**src/rtl/measure_pkg.sv**
```systemverilog
// Shared definitions for the period-measurement path (pulse_gen, stb_gen, CSR block).
`timescale 1ns/1ps
package measure_pkg;

    localparam int T_CNT_WIDTH_DEF = 12;
    localparam int N_CNT_WIDTH_DEF = 16;

    typedef enum logic [1:0] {
        IDLE  = 2'd0,
        RUN   = 2'd1,
        DRAIN = 2'd2,
        DELAY = 2'd3
    } pulse_gen_state_e;

    // Operands are zero-extended to 32 bits so any counter width up to 32 can share this check.
    function automatic logic cfg_valid(input logic [31:0] period, input logic [31:0] width);
        return (period >= 32'd2) && (width >= 32'd1) && (width < period);
    endfunction

endpackage

```
**src/rtl/pulse_gen_timer.sv**
```systemverilog
// Phase counter for pulse_gen: counts 0..period-1 while enabled, flags the high window and the wrap.
`timescale 1ns/1ps
module pulse_gen_timer
    import measure_pkg::*;
#(
    parameter int T_CNT_WIDTH = T_CNT_WIDTH_DEF
) (
    input  logic                   clk_i,
    input  logic                   arst_ni,
    input  logic                   en_i,
    input  logic [T_CNT_WIDTH-1:0] period_i,
    input  logic [T_CNT_WIDTH-1:0] width_i,
    output logic                   high_o,
    output logic                   wrap_o
);

    logic [T_CNT_WIDTH-1:0] r_phase;
    logic                   w_last;

    // Exact equality against period-1 keeps successive wraps exactly period cycles apart.
    assign w_last = (r_phase == (period_i - 1'b1));
    assign wrap_o = en_i && w_last;
    assign high_o = (r_phase < width_i);

    always_ff @(posedge clk_i or negedge arst_ni) begin
        if (!arst_ni) begin
            r_phase <= '0;
        end else if (!en_i || w_last) begin
            r_phase <= '0;
        end else begin
            r_phase <= r_phase + 1'b1;
        end
    end

endmodule

```
**src/rtl/pulse_gen.sv**
```systemverilog
// Programmable periodic pulse source with finite/continuous bursts and graceful stop.
// Optional start-phase delay (phase_i port, DELAY state) enabled by defining PULSE_GEN_PHASE_EN.
`timescale 1ns/1ps
module pulse_gen
    import measure_pkg::*;
#(
    parameter int T_CNT_WIDTH = T_CNT_WIDTH_DEF,
    parameter int N_CNT_WIDTH = N_CNT_WIDTH_DEF
) (
    input  logic                   clk_i,
    input  logic                   arst_ni,
    input  logic                   start_i,
    input  logic                   stop_i,
    input  logic [T_CNT_WIDTH-1:0] period_i,
    input  logic [T_CNT_WIDTH-1:0] width_i,
    input  logic [N_CNT_WIDTH-1:0] count_i,
`ifdef PULSE_GEN_PHASE_EN
    input  logic [T_CNT_WIDTH-1:0] phase_i,
`endif
    output logic                   sig_o,
    output logic                   busy_o,
    output logic                   done_o,
    output logic                   err_o,
    output logic [N_CNT_WIDTH-1:0] pulse_cnt_o
);

    pulse_gen_state_e       r_state, w_state_nxt;
    logic [T_CNT_WIDTH-1:0] r_period, r_width;
    logic [N_CNT_WIDTH-1:0] r_count, r_pulse_cnt, w_cnt_inc;
    logic                   r_sig, r_busy, r_done, r_err;
    logic                   w_cfg_ok, w_accept, w_reject, w_end, w_last_pulse;
    logic                   w_tmr_en, w_high, w_wrap;
`ifdef PULSE_GEN_PHASE_EN
    logic [T_CNT_WIDTH-1:0] r_dly;
`endif

    assign w_tmr_en = (r_state == RUN) || (r_state == DRAIN);

    pulse_gen_timer #(.T_CNT_WIDTH(T_CNT_WIDTH)) u_timer (
        .clk_i    (clk_i),
        .arst_ni  (arst_ni),
        .en_i     (w_tmr_en),
        .period_i (r_period),
        .width_i  (r_width),
        .high_o   (w_high),
        .wrap_o   (w_wrap)
    );

    always_ff @(posedge clk_i or negedge arst_ni) begin
        if (!arst_ni) begin
            r_state <= IDLE;
        end else begin
            r_state <= w_state_nxt;
        end
    end

    always_comb begin
        w_state_nxt  = r_state;
        w_accept     = 1'b0;
        w_reject     = 1'b0;
        w_end        = 1'b0;
        w_cfg_ok     = cfg_valid(32'(period_i), 32'(width_i));
        // Saturating increment keeps continuous mode from wrapping the pulse count.
        w_cnt_inc    = (&r_pulse_cnt) ? r_pulse_cnt : r_pulse_cnt + 1'b1;
        w_last_pulse = (r_count != '0) && (w_cnt_inc == r_count);
        case (r_state)
            IDLE: begin
                if (start_i) begin
                    if (w_cfg_ok) begin
                        w_accept = 1'b1;
`ifdef PULSE_GEN_PHASE_EN
                        w_state_nxt = (phase_i != '0) ? DELAY : RUN;
`else
                        w_state_nxt = RUN;
`endif
                    end else begin
                        w_reject = 1'b1;
                    end
                end
            end
            RUN: begin
                // A stop sampled on the wrap edge finishes with the period that just completed.
                if (w_wrap && (w_last_pulse || stop_i)) begin
                    w_state_nxt = IDLE;
                    w_end       = 1'b1;
                end else if (stop_i) begin
                    w_state_nxt = DRAIN;
                end
            end
            DRAIN: begin
                if (w_wrap) begin
                    w_state_nxt = IDLE;
                    w_end       = 1'b1;
                end
            end
`ifdef PULSE_GEN_PHASE_EN
            DELAY: begin
                if (stop_i) begin
                    w_state_nxt = IDLE;
                    w_end       = 1'b1;
                end else if (r_dly == 1) begin
                    w_state_nxt = RUN;
                end
            end
`endif
            default: begin
                w_state_nxt = IDLE;
            end
        endcase
    end

    // Outputs are registered one cycle behind the phase counter, so sig_o rises one clock after the start edge.
    always_ff @(posedge clk_i or negedge arst_ni) begin
        if (!arst_ni) begin
            r_sig       <= 1'b0;
            r_busy      <= 1'b0;
            r_done      <= 1'b0;
            r_err       <= 1'b0;
            r_pulse_cnt <= '0;
            r_period    <= '0;
            r_width     <= '0;
            r_count     <= '0;
        end else begin
            r_sig  <= w_tmr_en && w_high;
            r_busy <= (r_state != IDLE) && !w_end;
            r_done <= w_end;
            if (w_accept) begin
                r_period    <= period_i;
                r_width     <= width_i;
                r_count     <= count_i;
                r_pulse_cnt <= '0;
                r_err       <= 1'b0;
            end else begin
                if (w_reject) begin
                    r_err <= 1'b1;
                end
                if (w_wrap) begin
                    r_pulse_cnt <= w_cnt_inc;
                end
            end
        end
    end

`ifdef PULSE_GEN_PHASE_EN
    always_ff @(posedge clk_i or negedge arst_ni) begin
        if (!arst_ni) begin
            r_dly <= '0;
        end else if (w_accept) begin
            r_dly <= phase_i;
        end else if (r_state == DELAY) begin
            r_dly <= r_dly - 1'b1;
        end
    end
`endif

    assign sig_o       = r_sig;
    assign busy_o      = r_busy;
    assign done_o      = r_done;
    assign err_o       = r_err;
    assign pulse_cnt_o = r_pulse_cnt;

endmodule

```
**config.mk**
```make
export PLATFORM = ihp-sg13g2
export DESIGN_NAME = pulse_gen
export DESIGN_NICKNAME = d
export VERILOG_FILES = /design/src/rtl/measure_pkg.sv /design/src/rtl/pulse_gen_timer.sv /design/src/rtl/pulse_gen.sv
export SDC_FILE = /design/constraint.sdc
export NUM_CORES = 1
export LEC_CHECK = 0
export BUFFER_PORTS_ARGS = -buffer_cell sg13g2_buf_4
export CAP_MARGIN = 20
export CORE_UTILIZATION = 52
export DETAILED_ROUTE_END_ITERATION = 8
export PLACE_DENSITY = 0.77
export SYNTH_ARGS = -nofsm -noshare
export SYNTH_HDL_FRONTEND = slang
export SYNTH_SLANG_ARGS = --single-unit
```
**constraint.sdc**
```tcl
create_clock -name clk_i -period 1.79 [get_ports clk_i]
set_input_delay 0.0895 -clock clk_i [delete_from_list [all_inputs] [get_ports clk_i]]
set_output_delay 0.0895 -clock clk_i [all_outputs]
set_load 0.01 [all_outputs]
```
==> metrics, run 1 <==
htree depth=4; synth unique cells=32; r2r startpoint=pulse_cnt_o[5]$_DFFE_PN0P_; skew final=0.00966 ns; antenna violations before repair=0; CTS Root Cell=buf_4; Synth Warn #=1; full die area=0.0269 sq mm; RSZ-0062 raised after global routing=yes; max-fanout violation count=1; Core Region=0.0160 sq mm; TritonCTS Buffers=17; CP delay by family, top=simple AND/OR/NAND/NOR gates; Seq/Total Area, Yosys=0.418; vias per inst=around 6.4; drt pass-1 iters=5; worst setup path startpoint=pulse_cnt_o[5]$_DFFE_PN0P_; crit path max fanout=4; slowest library cell on the worst path=dfrbpq_2; WHS Path Cells=4; Reg-to-Reg End=r_state[0]$_DFFE_PN0P_; antenna-violating nets left=0; CP Buf/Inv Count=2; crit-path most repeated cell=a21o_1; final cycle utilization of the critical path=0.987; Sink Count=74; Residual DRC=0; die width=164 um; largest net degree at the start of global routing=17; CP Cell Sequence=nand4_1 -> nor4_1 -> buf_2 -> xor2_1 -> a21o_1 -> a21o_1 -> nand4_1 -> buf_4 -> nor4_2 -> a21o_1 -> a21oi_1; layout cell share with drive strength beyond 1=0.159; grt peak-use layer=Metal2; cell area after synthesis=0.00867 sq mm; Area Growth Syn to Fin=28.9%; Iteration-0 DRC Markers=420; power density over the cells=~540 mW/mm^2; violated checks=fanout limit; Top FF cell, synth=dfrbpq_1; Tapcells=0; Tightest Pin Transition=0.275 ns; Metal2 Usage GRT=0.251; Worst Setup End Kind=flop; Setup violations, final=0; syn avg cell area=~15 sq um; Fin Setup TNS=0 ns; worst rel slew slack=0.890; Initial Utilization=0.540; leakage=389 nW; f_max=0.566 GHz; crit path launch type=flop; Final Hold Fails=0; routability congestion estimate=0.493; Post-synth top cells=74 x dfrbpq_1, 39 x o21ai_1, 38 x a21oi_1, 38 x nand2_1, 37 x nor2_1; status=complete, but fails checks; cell taking the most area after synthesis=dfrbpq_1; wire per inst=about 25 um; ANT cells=0; R2R Setup Slk=between 0.02 and 0.025 ns; Post-Syn Nets=between 600 and 700; most common cell in the netlist=dfrbpq_1; main area contributors after synthesis=dfrbpq_1 42%, mux2_1 7.3%, o21ai_1 4.1%; Metal3 Usage GRT=0.144; Req. time, crit path=2.00 ns; min-delay worst type=input pin to flop; DIE HEIGHT=164 um; Ports=64; row cnt=33; Max-cap violations=0; Hold Path Origin=count_i[6]; min Tclk post-route=1.77 ns; Seq cells post-synth=74; critical path type=flop to flop; Max stage delay on crit path=about 0.21 ns; Skew-Pair Late Insertion Delay=0.34 ns; area share of the largest cell type after synthesis=0.418; Worst EP arrival=approximately 2 ns; Max IR drop VDD=about 0.0053 V; Reg clk slew, reported paths=0.03 ns; worst r2r path cells=11; port bufs=between 60 and 70; Hold Path Sink=r_count[6]$_DFFE_PN0P_; CTS tree=done; CTS max path bufs=2; Syn Inst Count=between 500 and 600; Hold Slack=between 0.2 and 0.3 ns; vias in the first global route=4567; Slew Viols, Final=0; Metal4 usage=0.00119; Vias=4791; global-route wire length before repair=about 30000 um; Post-Route WL=18900 um; DP HPWL=roughly 14000 um; final layout net count=788; GRT Util Overall=0.0960; GRT overflow=0
## cell type report
type,count,area (sq um)
fill,751,4860
multi-input combinational,412,4510
inverter,35,191
sequential,74,3630
clock buffer,17,392
clock inverter,6,32.7
timing repair buffer,204,2420
## logic make-up after synthesis
group                     count (synthesis)  share of synthesized area
and+or+nand+nor                         232                      0.253
DFF                                      74                      0.418
AOI/OAI and AO/OA                       112                      0.132
buffers and inverters                    76                     0.0684
muxes                                    35                     0.0732
xor gates and xnor gates                 33                     0.0552
## worst register-to-register path: cells and delay by family, from the launching register on
kind / cells / stage delay [ns]
buffers and inverters: 2 / 0.24
and+or+nand+nor: 4 / 0.64
xor gates and xnor gates: 1 / 0.14
DFF: 1 / 0.21
AOI/OAI and AO/OA: 4 / 0.42
## repair_timing
action                                 in CTS  in global routing
setup buffers                               1                 13
gates resized for setup                     1                 20
hold buffers                               43                  0
setup endpoints to repair                   6                 34
pin swaps                                   2                 18
endpoints found under the hold margin      48                  0
cloned                                      0                  0
## power breakdown
group          switching [mW]  internal [mW]
registers               0.293           2.94
logic                   0.756          0.864
clock network           0.444          0.683
## state kept, by name, indices dropped and copies added (netlist names)
signal           count
busy_o               1
err_o                1
r_width             12
r_state              2
done_o               1
sig_o                1
pulse_cnt_o         16
r_period            12
u_timer.r_phase     12
r_count             16
## metal layers
layer / vias up / wire, um
Metal3: 198 / 7780
Metal1: 2415 / -
Metal4: 9 / 1020
Metal2: 2169 / 9970
Metal5: - / 78
## how the worst max path moves through the flow
stage                                        endpoint  cells after the start
after floorplan                r_state[0]$_DFFE_PN0P_                     11
after global placement    pulse_cnt_o[13]$_DFFE_PN0P_                      9
after detailed placement   pulse_cnt_o[6]$_DFFE_PN0P_                      9
after CTS                      r_state[0]$_DFFE_PN0P_                     11
after global routing           r_state[0]$_DFFE_PN0P_                     12
final                          r_state[0]$_DFFE_PN0P_                     11
## per-stage QoR
| step | std cells | instance area [sq um] | utilization | setup slack (ns) | power, mW |
|---|---|---|---|---|---|
| after floorplan | 562 | 8670 | - | 0.112 | 4.27 |
| after global placement | 668 | 9870 | 0.615 | -0.0183 | 4.69 |
| after detailed placement | 668 | 9870 | 0.615 | -0.0178 | 4.77 |
| after CTS | 735 | 11000 | 0.686 | 0.00824 | 5.97 |
| after global routing | 748 | 11200 | 0.697 | -0.0698 | 6.28 |
| final | 748 | 11200 | 0.697 | 0.0225 | 5.98 |
## cells in the final DEF (no fill, tap or decap), types with 19 or more instances in the layout
master / Yosys / routed
buf_1: 21 / 79
dfrbpq_1: 74 / 69
buf_4: 2 / 67
dlygate4sd3_1: 0 / 43
inv_1: 35 / 41
o21ai_1: 39 / 39
nand2_1: 38 / 38
nor2_1: 37 / 36
a21oi_1: 38 / 36
mux2_1: 35 / 35
nor3_1: 28 / 26
nand3_1: 21 / 21
xnor2_1: 20 / 20
buf_8: 4 / 19
Power figures use the tool's default switching activity.
==> run 2: changes to the inputs <==
--- a/config.mk
+++ b/config.mk
@@ -5,6 +5,7 @@
 export SDC_FILE = /design/constraint.sdc
 export NUM_CORES = 1
 export LEC_CHECK = 0
+export ABC_CLOCK_PERIOD_IN_PS = 1790
 export BUFFER_PORTS_ARGS = -buffer_cell sg13g2_buf_4
 export CAP_MARGIN = 20
 export CORE_UTILIZATION = 52
==> constraint.sdc (replaced) <==
create_clock -name clk_i -period 1.79 [get_ports clk_i]
set_input_delay 0.0895 -clock clk_i [delete_from_list [all_inputs] [get_ports clk_i]]
set_output_delay 0.0895 -clock clk_i [all_outputs]
set_load 0.1 [all_outputs]
==> run 2 against run 1 <==
- the flow still finishes with violations (fanout limit)
- sequential share of layout area barely moved
- combinational power rose by 7%
- fmax fell by 0.50%
- critical path depth fell by 2
- wire length rose by 1.7%
- clock skew fell by 0.0030 ns
- first-iteration DRC count fell by 12%
- count of clock-buffer cells in the layout rose by 9
- sequential power barely moved
- non-clock buffer count did not move
- worst setup slack got worse by 0.0089 ns
==> metrics, run 2 (synthesis gave the netlist of run 1 again) <==
status=complete, but fails checks; violated checks=fanout limit; Metal2 Wirelength=9660 um; Max IR drop VDD=0.00773 V; CTS max path bufs=2; antenna violations before repair=0; Top Layer Used=Metal5; crit path max fanout=7; port bufs=63; Setup violations, final=0; critical path type=flop to flop; wire per inst=roughly 25 um; Area Growth Syn to Fin=29.6%; RSZ-0062 raised after global routing=yes; GRT Util Overall=0.0969; die width=164 um; DP HPWL=14500 um; antenna-violating nets left=0; Worst EP arrival=1.97 ns; Core Region=0.0160 sq mm; Post-Route WL=between 15000 and 20000 um; CP delay by family, top=simple AND/OR/NAND/NOR gates; Max-cap violations=0; DR WL Metal4=1130 um; Reg clk slew, reported paths=approximately 0.040 ns; drt pass-1 iters=5; commonest non-fill, non-tap cell in the layout=buf_1; largest net degree at the start of global routing=17; Seq. cell area=approximately 0.0037 sq mm; Tightest Pin Transition=about 0.31 ns; Seq pwr share=0.527; full die area=0.0269 sq mm; clock group share of total power=0.195; Residual DRC=0; Psw=~1.6 mW; Req. time, crit path=1.99 ns; worst rel slew slack=0.877; final cycle utilization of the critical path=0.992; Max stage delay on crit path=0.25 ns; Iteration-0 DRC Markers=371; Placed Area=about 0.0098 sq mm; Skew-Pair Late Insertion Delay=around 0.33 ns; CTS Root Cell=buf_4; crit path launch type=flop; power density over the cells=550 mW/mm^2; vias in the first global route=4802; max-fanout violation count=1; min Tclk post-route=~1.8 ns; f_max=~0.56 GHz; dpl ws=-0.0643 ns; slowest library cell on the worst path=and4_2; Util after Layout=0.701; internal power=approximately 4.5 mW; ANT cells=0; CTS tree=done; Net Sw Frac=0.266; DIE HEIGHT=164 um; Vias=4946; htree depth=4; CP Buf/Inv Count=1; Hold Slack=0.298 ns; final layout net count=788; Layout fillers=730; leakage=391 nW; setup ws final=0.0136 ns; skew final=0.00664 ns; layout cell share with drive strength beyond 1=0.166; GRT overflow=0; Slew Viols, Final=0; Multi-input gate area=0.00450 sq mm; combinational power share=0.279; routability congestion estimate=0.507; min-delay worst type=flop to flop; routed wl Metal3=8370 um; vias per inst=6.53; TritonCTS Buffers=17; most frequent cells in the layout=91 x buf_1, 68 x buf_4, 57 x dfrbpq_1; Ports=64; Final Instance Area=between 0.01 and 0.015 sq mm; Fin Setup TNS=0 ns; row cnt=33; Final Hold Fails=0; Sink Count=74; Worst Setup End Kind=flop; Initial Utilization=0.540; Tapcells=0; CP Cell Sequence=nor4_2 -> nand3_1 -> xnor2_1 -> mux2_1 -> o21ai_1 -> and4_2 -> buf_1 -> and3_1 -> a221oi_1; global-route wire length before repair=30200 um
## run 2: cell count changes in the layout (fill, tap and decap cells not counted), moves of 2 or more
cell and delta:
buf_1 +12, nor3_1 +2, nor3_2 -2, dfrbpq_1 -12
buf_2 -3, dfrbpq_2 +12
## run 2: layout make-up
class / count / share of cell area
repair buffers: 204 / 0.214
multi-input cells: 412 / 0.400
clock inverters: 6 / 0.00291
inverters: 35 / 0.0169
flip-flops and latches: 74 / 0.325
clock buffers: 26 / 0.0407
## run 2: metal layers
layer   global-route usage  up-vias
Metal3               0.151      237
Metal2               0.245     2289
Metal4             0.00255        2
Metal5                   0        -
Metal1                   -     2418
## run 2: worst reg2reg max path, delay by kind of cell, from the launching register on
kind	cells	stage delay [ns]
buffers and inverters	1	0.17
and+or+nand+nor	4	0.86
xor gates and xnor gates	1	0.13
DFF	1	0.19
AOI/OAI and AO/OA	2	0.18
muxes	1	0.12
## run 2: per-stage QoR
step | power, mW | std cells
final | 6.19 | 757
after global routing | 6.49 | 757
after CTS | 6.16 | 740
after detailed placement | 4.88 | 662
after global placement | 4.81 | 662
after floorplan | 4.39 | 562
## run 2: worst paths after layout
check                                              from  slack (ns)  depth (start not counted)                    endpoint
worst max-delay path            r_period[0]$_DFFE_PN0P_        0.01                          9  pulse_cnt_o[1]$_DFFE_PN0P_
worst min-delay path                  err_o$_DFFE_PN0P_        0.30                          2           err_o$_DFFE_PN0P_
worst max register to register  r_period[0]$_DFFE_PN0P_        0.01                          9  pulse_cnt_o[1]$_DFFE_PN0P_
worst min register to register        err_o$_DFFE_PN0P_        0.30                          2           err_o$_DFFE_PN0P_
max in group asynchronous                       arst_ni        0.91                          4      r_count[5]$_DFFE_PN0P_
min in group asynchronous                       arst_ni        0.35                          2     r_period[8]$_DFFE_PN0P_
## run 2: repair_timing
action | in CTS | in global routing
hold endpoints to repair | 45 | 0
pin swaps | 2 | 21
setup buffers | 3 | 17
hold buffers | 43 | 0
setup endpoints to repair | 5 | 56
gates resized for setup | 0 | 15
cloned | 0 | 0
## run 2: power by group through the flow
stage               clock network [mW]  registers (mW)  logic, mW
floorplan                            0            3.27       1.11
global placement                     0            3.25       1.56
detailed placement                   0            3.27       1.60
CTS                               1.23            3.25       1.68
global route                      1.30            3.31       1.88
finish                            1.20            3.26       1.73
==> run 3: changes to the inputs <==
--- a/config.mk
+++ b/config.mk
@@ -8,9 +8,9 @@
 export ABC_CLOCK_PERIOD_IN_PS = 1790
 export BUFFER_PORTS_ARGS = -buffer_cell sg13g2_buf_4
 export CAP_MARGIN = 20
-export CORE_UTILIZATION = 52
+export CORE_UTILIZATION = 53
 export DETAILED_ROUTE_END_ITERATION = 8
-export PLACE_DENSITY = 0.77
+export PLACE_DENSITY = 0.78
 export SYNTH_ARGS = -nofsm -noshare
 export SYNTH_HDL_FRONTEND = slang
 export SYNTH_SLANG_ARGS = --single-unit
==> run 3 against run 2 <==
- the flow finishes with violations (fanout limit, setup timing)
- sequential share of layout area decreased by 0.55 points
- critical path depth increased by 1
- register-to-register slack got worse by 0.05 ns
- wire length increased by 3.2%
- clock power about the same
- critical endpoint is now r_state[0]$_DFFE_PN0P_
- non-clock buffer count decreased by 4
- power increased by 0.83%
- cell count decreased by 0.53%
- first-iteration DRC count increased by 16%
==> metrics, run 3 (synthesis gave the netlist of run 1 again) <==
Seq pwr share=0.522; Iteration-0 DRC Markers=between 400 and 500; worst rel slew slack=0.887; CTS Root Cell=buf_4; Setup violations, final=3; r2r startpoint=pulse_cnt_o[10]$_DFFE_PN0P_; clock group share of total power=0.195; Reg clk slew, reported paths=about 0.03 ns; setup ws final=-0.0375 ns; vias in the first global route=4694; Post-Route WL=19800 um; Sink Count=74; GRT Util Overall=0.101; non-filler instance count after layout=753; internal power=around 4.6 mW; final layout net count=just under 800; Hold Path Origin=count_i[15]; wire per inst=~26 um; Worst Setup End Kind=flop; global-route wire length before repair=31000 um; Max IR drop VDD=0.0104 V; Worst EP arrival=~2 ns; antenna-violating nets left=0; GRT overflow=0; Skew-Pair Late Insertion Delay=0.34 ns; Final Instance Area=0.0114 sq mm; f_max=0.547 GHz; max-fanout violation count=1; critical path type=flop to flop; min-delay worst type=input pin to flop; leakage=376 nW; Layout fillers=679; Max-cap violations=0; commonest non-fill, non-tap cell in the layout=buf_1; DP HPWL=14400 um; Tapcells=0; DR WL Metal4=1170 um; ANT cells=0; Tightest Pin Transition=0.283 ns; dpl ws=-0.0917 ns; CTS tree=done; crit path launch type=flop; Net Sw Frac=0.267; antenna violations before repair=0; Req. time, crit path=2.01 ns; R2R Setup Slk=-0.04 ns; crit path max fanout=5; most frequent cells in the layout=78 x buf_1, 67 x buf_4, 57 x dfrbpq_1; Final Hold Fails=0; combinational power share=0.283; Area Growth Syn to Fin=31.8%; Residual DRC=0; port bufs=63; full die area=0.0265 sq mm; row cnt=33; worst r2r path cells=10; Vias=4979; power density over the cells=546 mW/mm^2; TritonCTS Buffers=17; Reg-to-Reg End=r_state[0]$_DFFE_PN0P_; violated checks=fanout limit, setup timing; CTS max path bufs=2; min Tclk post-route=around 1.8 ns; Initial Utilization=0.547; DIE HEIGHT=163 um; Util after Layout=0.721; Core Region=0.0159 sq mm; routability congestion estimate=slightly above 0.5; die width=163 um; layout cell share with drive strength beyond 1=0.190; Hold Path Sink=r_count[15]$_DFFE_PN0P_; drt pass-1 iters=4; vias per inst=6.61; skew final=0.00507 ns; Slew Viols, Final=0; Placed Area=0.00989 sq mm; status=complete, but fails checks; WHS Path Cells=4; dpl cells=661; largest net degree at the start of global routing=17; routed wl Metal3=7880 um; htree depth=4; Metal2 Wirelength=10700 um; Psw=~1.7 mW; Fin Setup TNS=-0.0684 ns; RSZ-0062 raised after global routing=yes; final cycle utilization of the critical path=1.02; Ports=64
run 3: changes by cell type in the layout (fill, tap and decap cells not counted), moves of 2 or more:
cell	delta
nor4_2	+2
buf_8	+9
buf_1	-13
nor4_1	-2
run 3: worst max path at each step:
stage / startpoint / endpoint / slack (ns) / cells after the start
after global routing: pulse_cnt_o[10]$_DFFE_PN0P_ / r_state[0]$_DFFE_PN0P_ / -0.14 / 10
after global placement: pulse_cnt_o[11]$_DFFE_PN0P_ / r_state[0]$_DFFE_PN0P_ / 0.08 / 9
after detailed placement: r_period[1]$_DFFE_PN0P_ / pulse_cnt_o[15]$_DFFE_PN0P_ / -0.09 / 9
after CTS: r_period[0]$_DFFE_PN0P_ / pulse_cnt_o[15]$_DFFE_PN0P_ / 0.02 / 10
final: pulse_cnt_o[10]$_DFFE_PN0P_ / r_state[0]$_DFFE_PN0P_ / -0.04 / 10
after floorplan: pulse_cnt_o[2]$_DFFE_PN0P_ / r_state[0]$_DFFE_PN0P_ / -0.01 / 12
run 3: stage by stage:
step,total power [mW],hold WS (ns)
floorplan,4.39,0.185
global placement,4.83,0.250
detailed placement,4.90,0.255
CTS,6.19,0.281
global route,6.54,0.281
finish,6.24,0.291
run 3: timing repair:
item	CTS	global route
hold buffers	43	0
endpoints found under the setup margin	9	58
pin swaps	2	25
hold endpoints to repair	47	0
setup buffers	8	9
gates resized for setup	2	38
run 3: final cells by class:
class | count | area, sq um | share of cell area
sequential | 74 | 3660 | 0.320
timing repair buffer | 200 | 2560 | 0.224
inverter | 35 | 192 | 0.0168
multi-input combinational | 412 | 4540 | 0.397
clock inverter | 6 | 32.7 | 0.00286
clock buffer | 26 | 457 | 0.0400
run 3: per-layer routing:
layer | global-route usage | up-vias | share of wire
Metal5 | 0 | - | 0.0032
Metal4 | 0.00225 | 8 | 0.059
Metal3 | 0.144 | 225 | 0.40
Metal2 | 0.273 | 2330 | 0.54
Metal1 | - | 2416 | -
run 3: power by group through the flow:
| stage | Sequential, mW | Combinational (mW) | Clock (mW) |
|---|---|---|---|
| after floorplan | 3.27 | 1.11 | 0 |
| after global placement | 3.24 | 1.59 | 0 |
| after detailed placement | 3.27 | 1.64 | 0 |
| after CTS | 3.24 | 1.71 | 1.23 |
| after global routing | 3.31 | 1.92 | 1.31 |
| final | 3.26 | 1.76 | 1.22 |
run 3: critical path: stages (launching register included):
cell and delay [ns]:
dfrbpq_2 0.19, and4_2 0.22, nand4_1 0.18, nor2_2 0.17
buf_2 0.12, a21o_1 0.10, a21o_1 0.10, nand4_1 0.15
nor4_2 0.25, a21o_1 0.16, a21oi_1 0.06
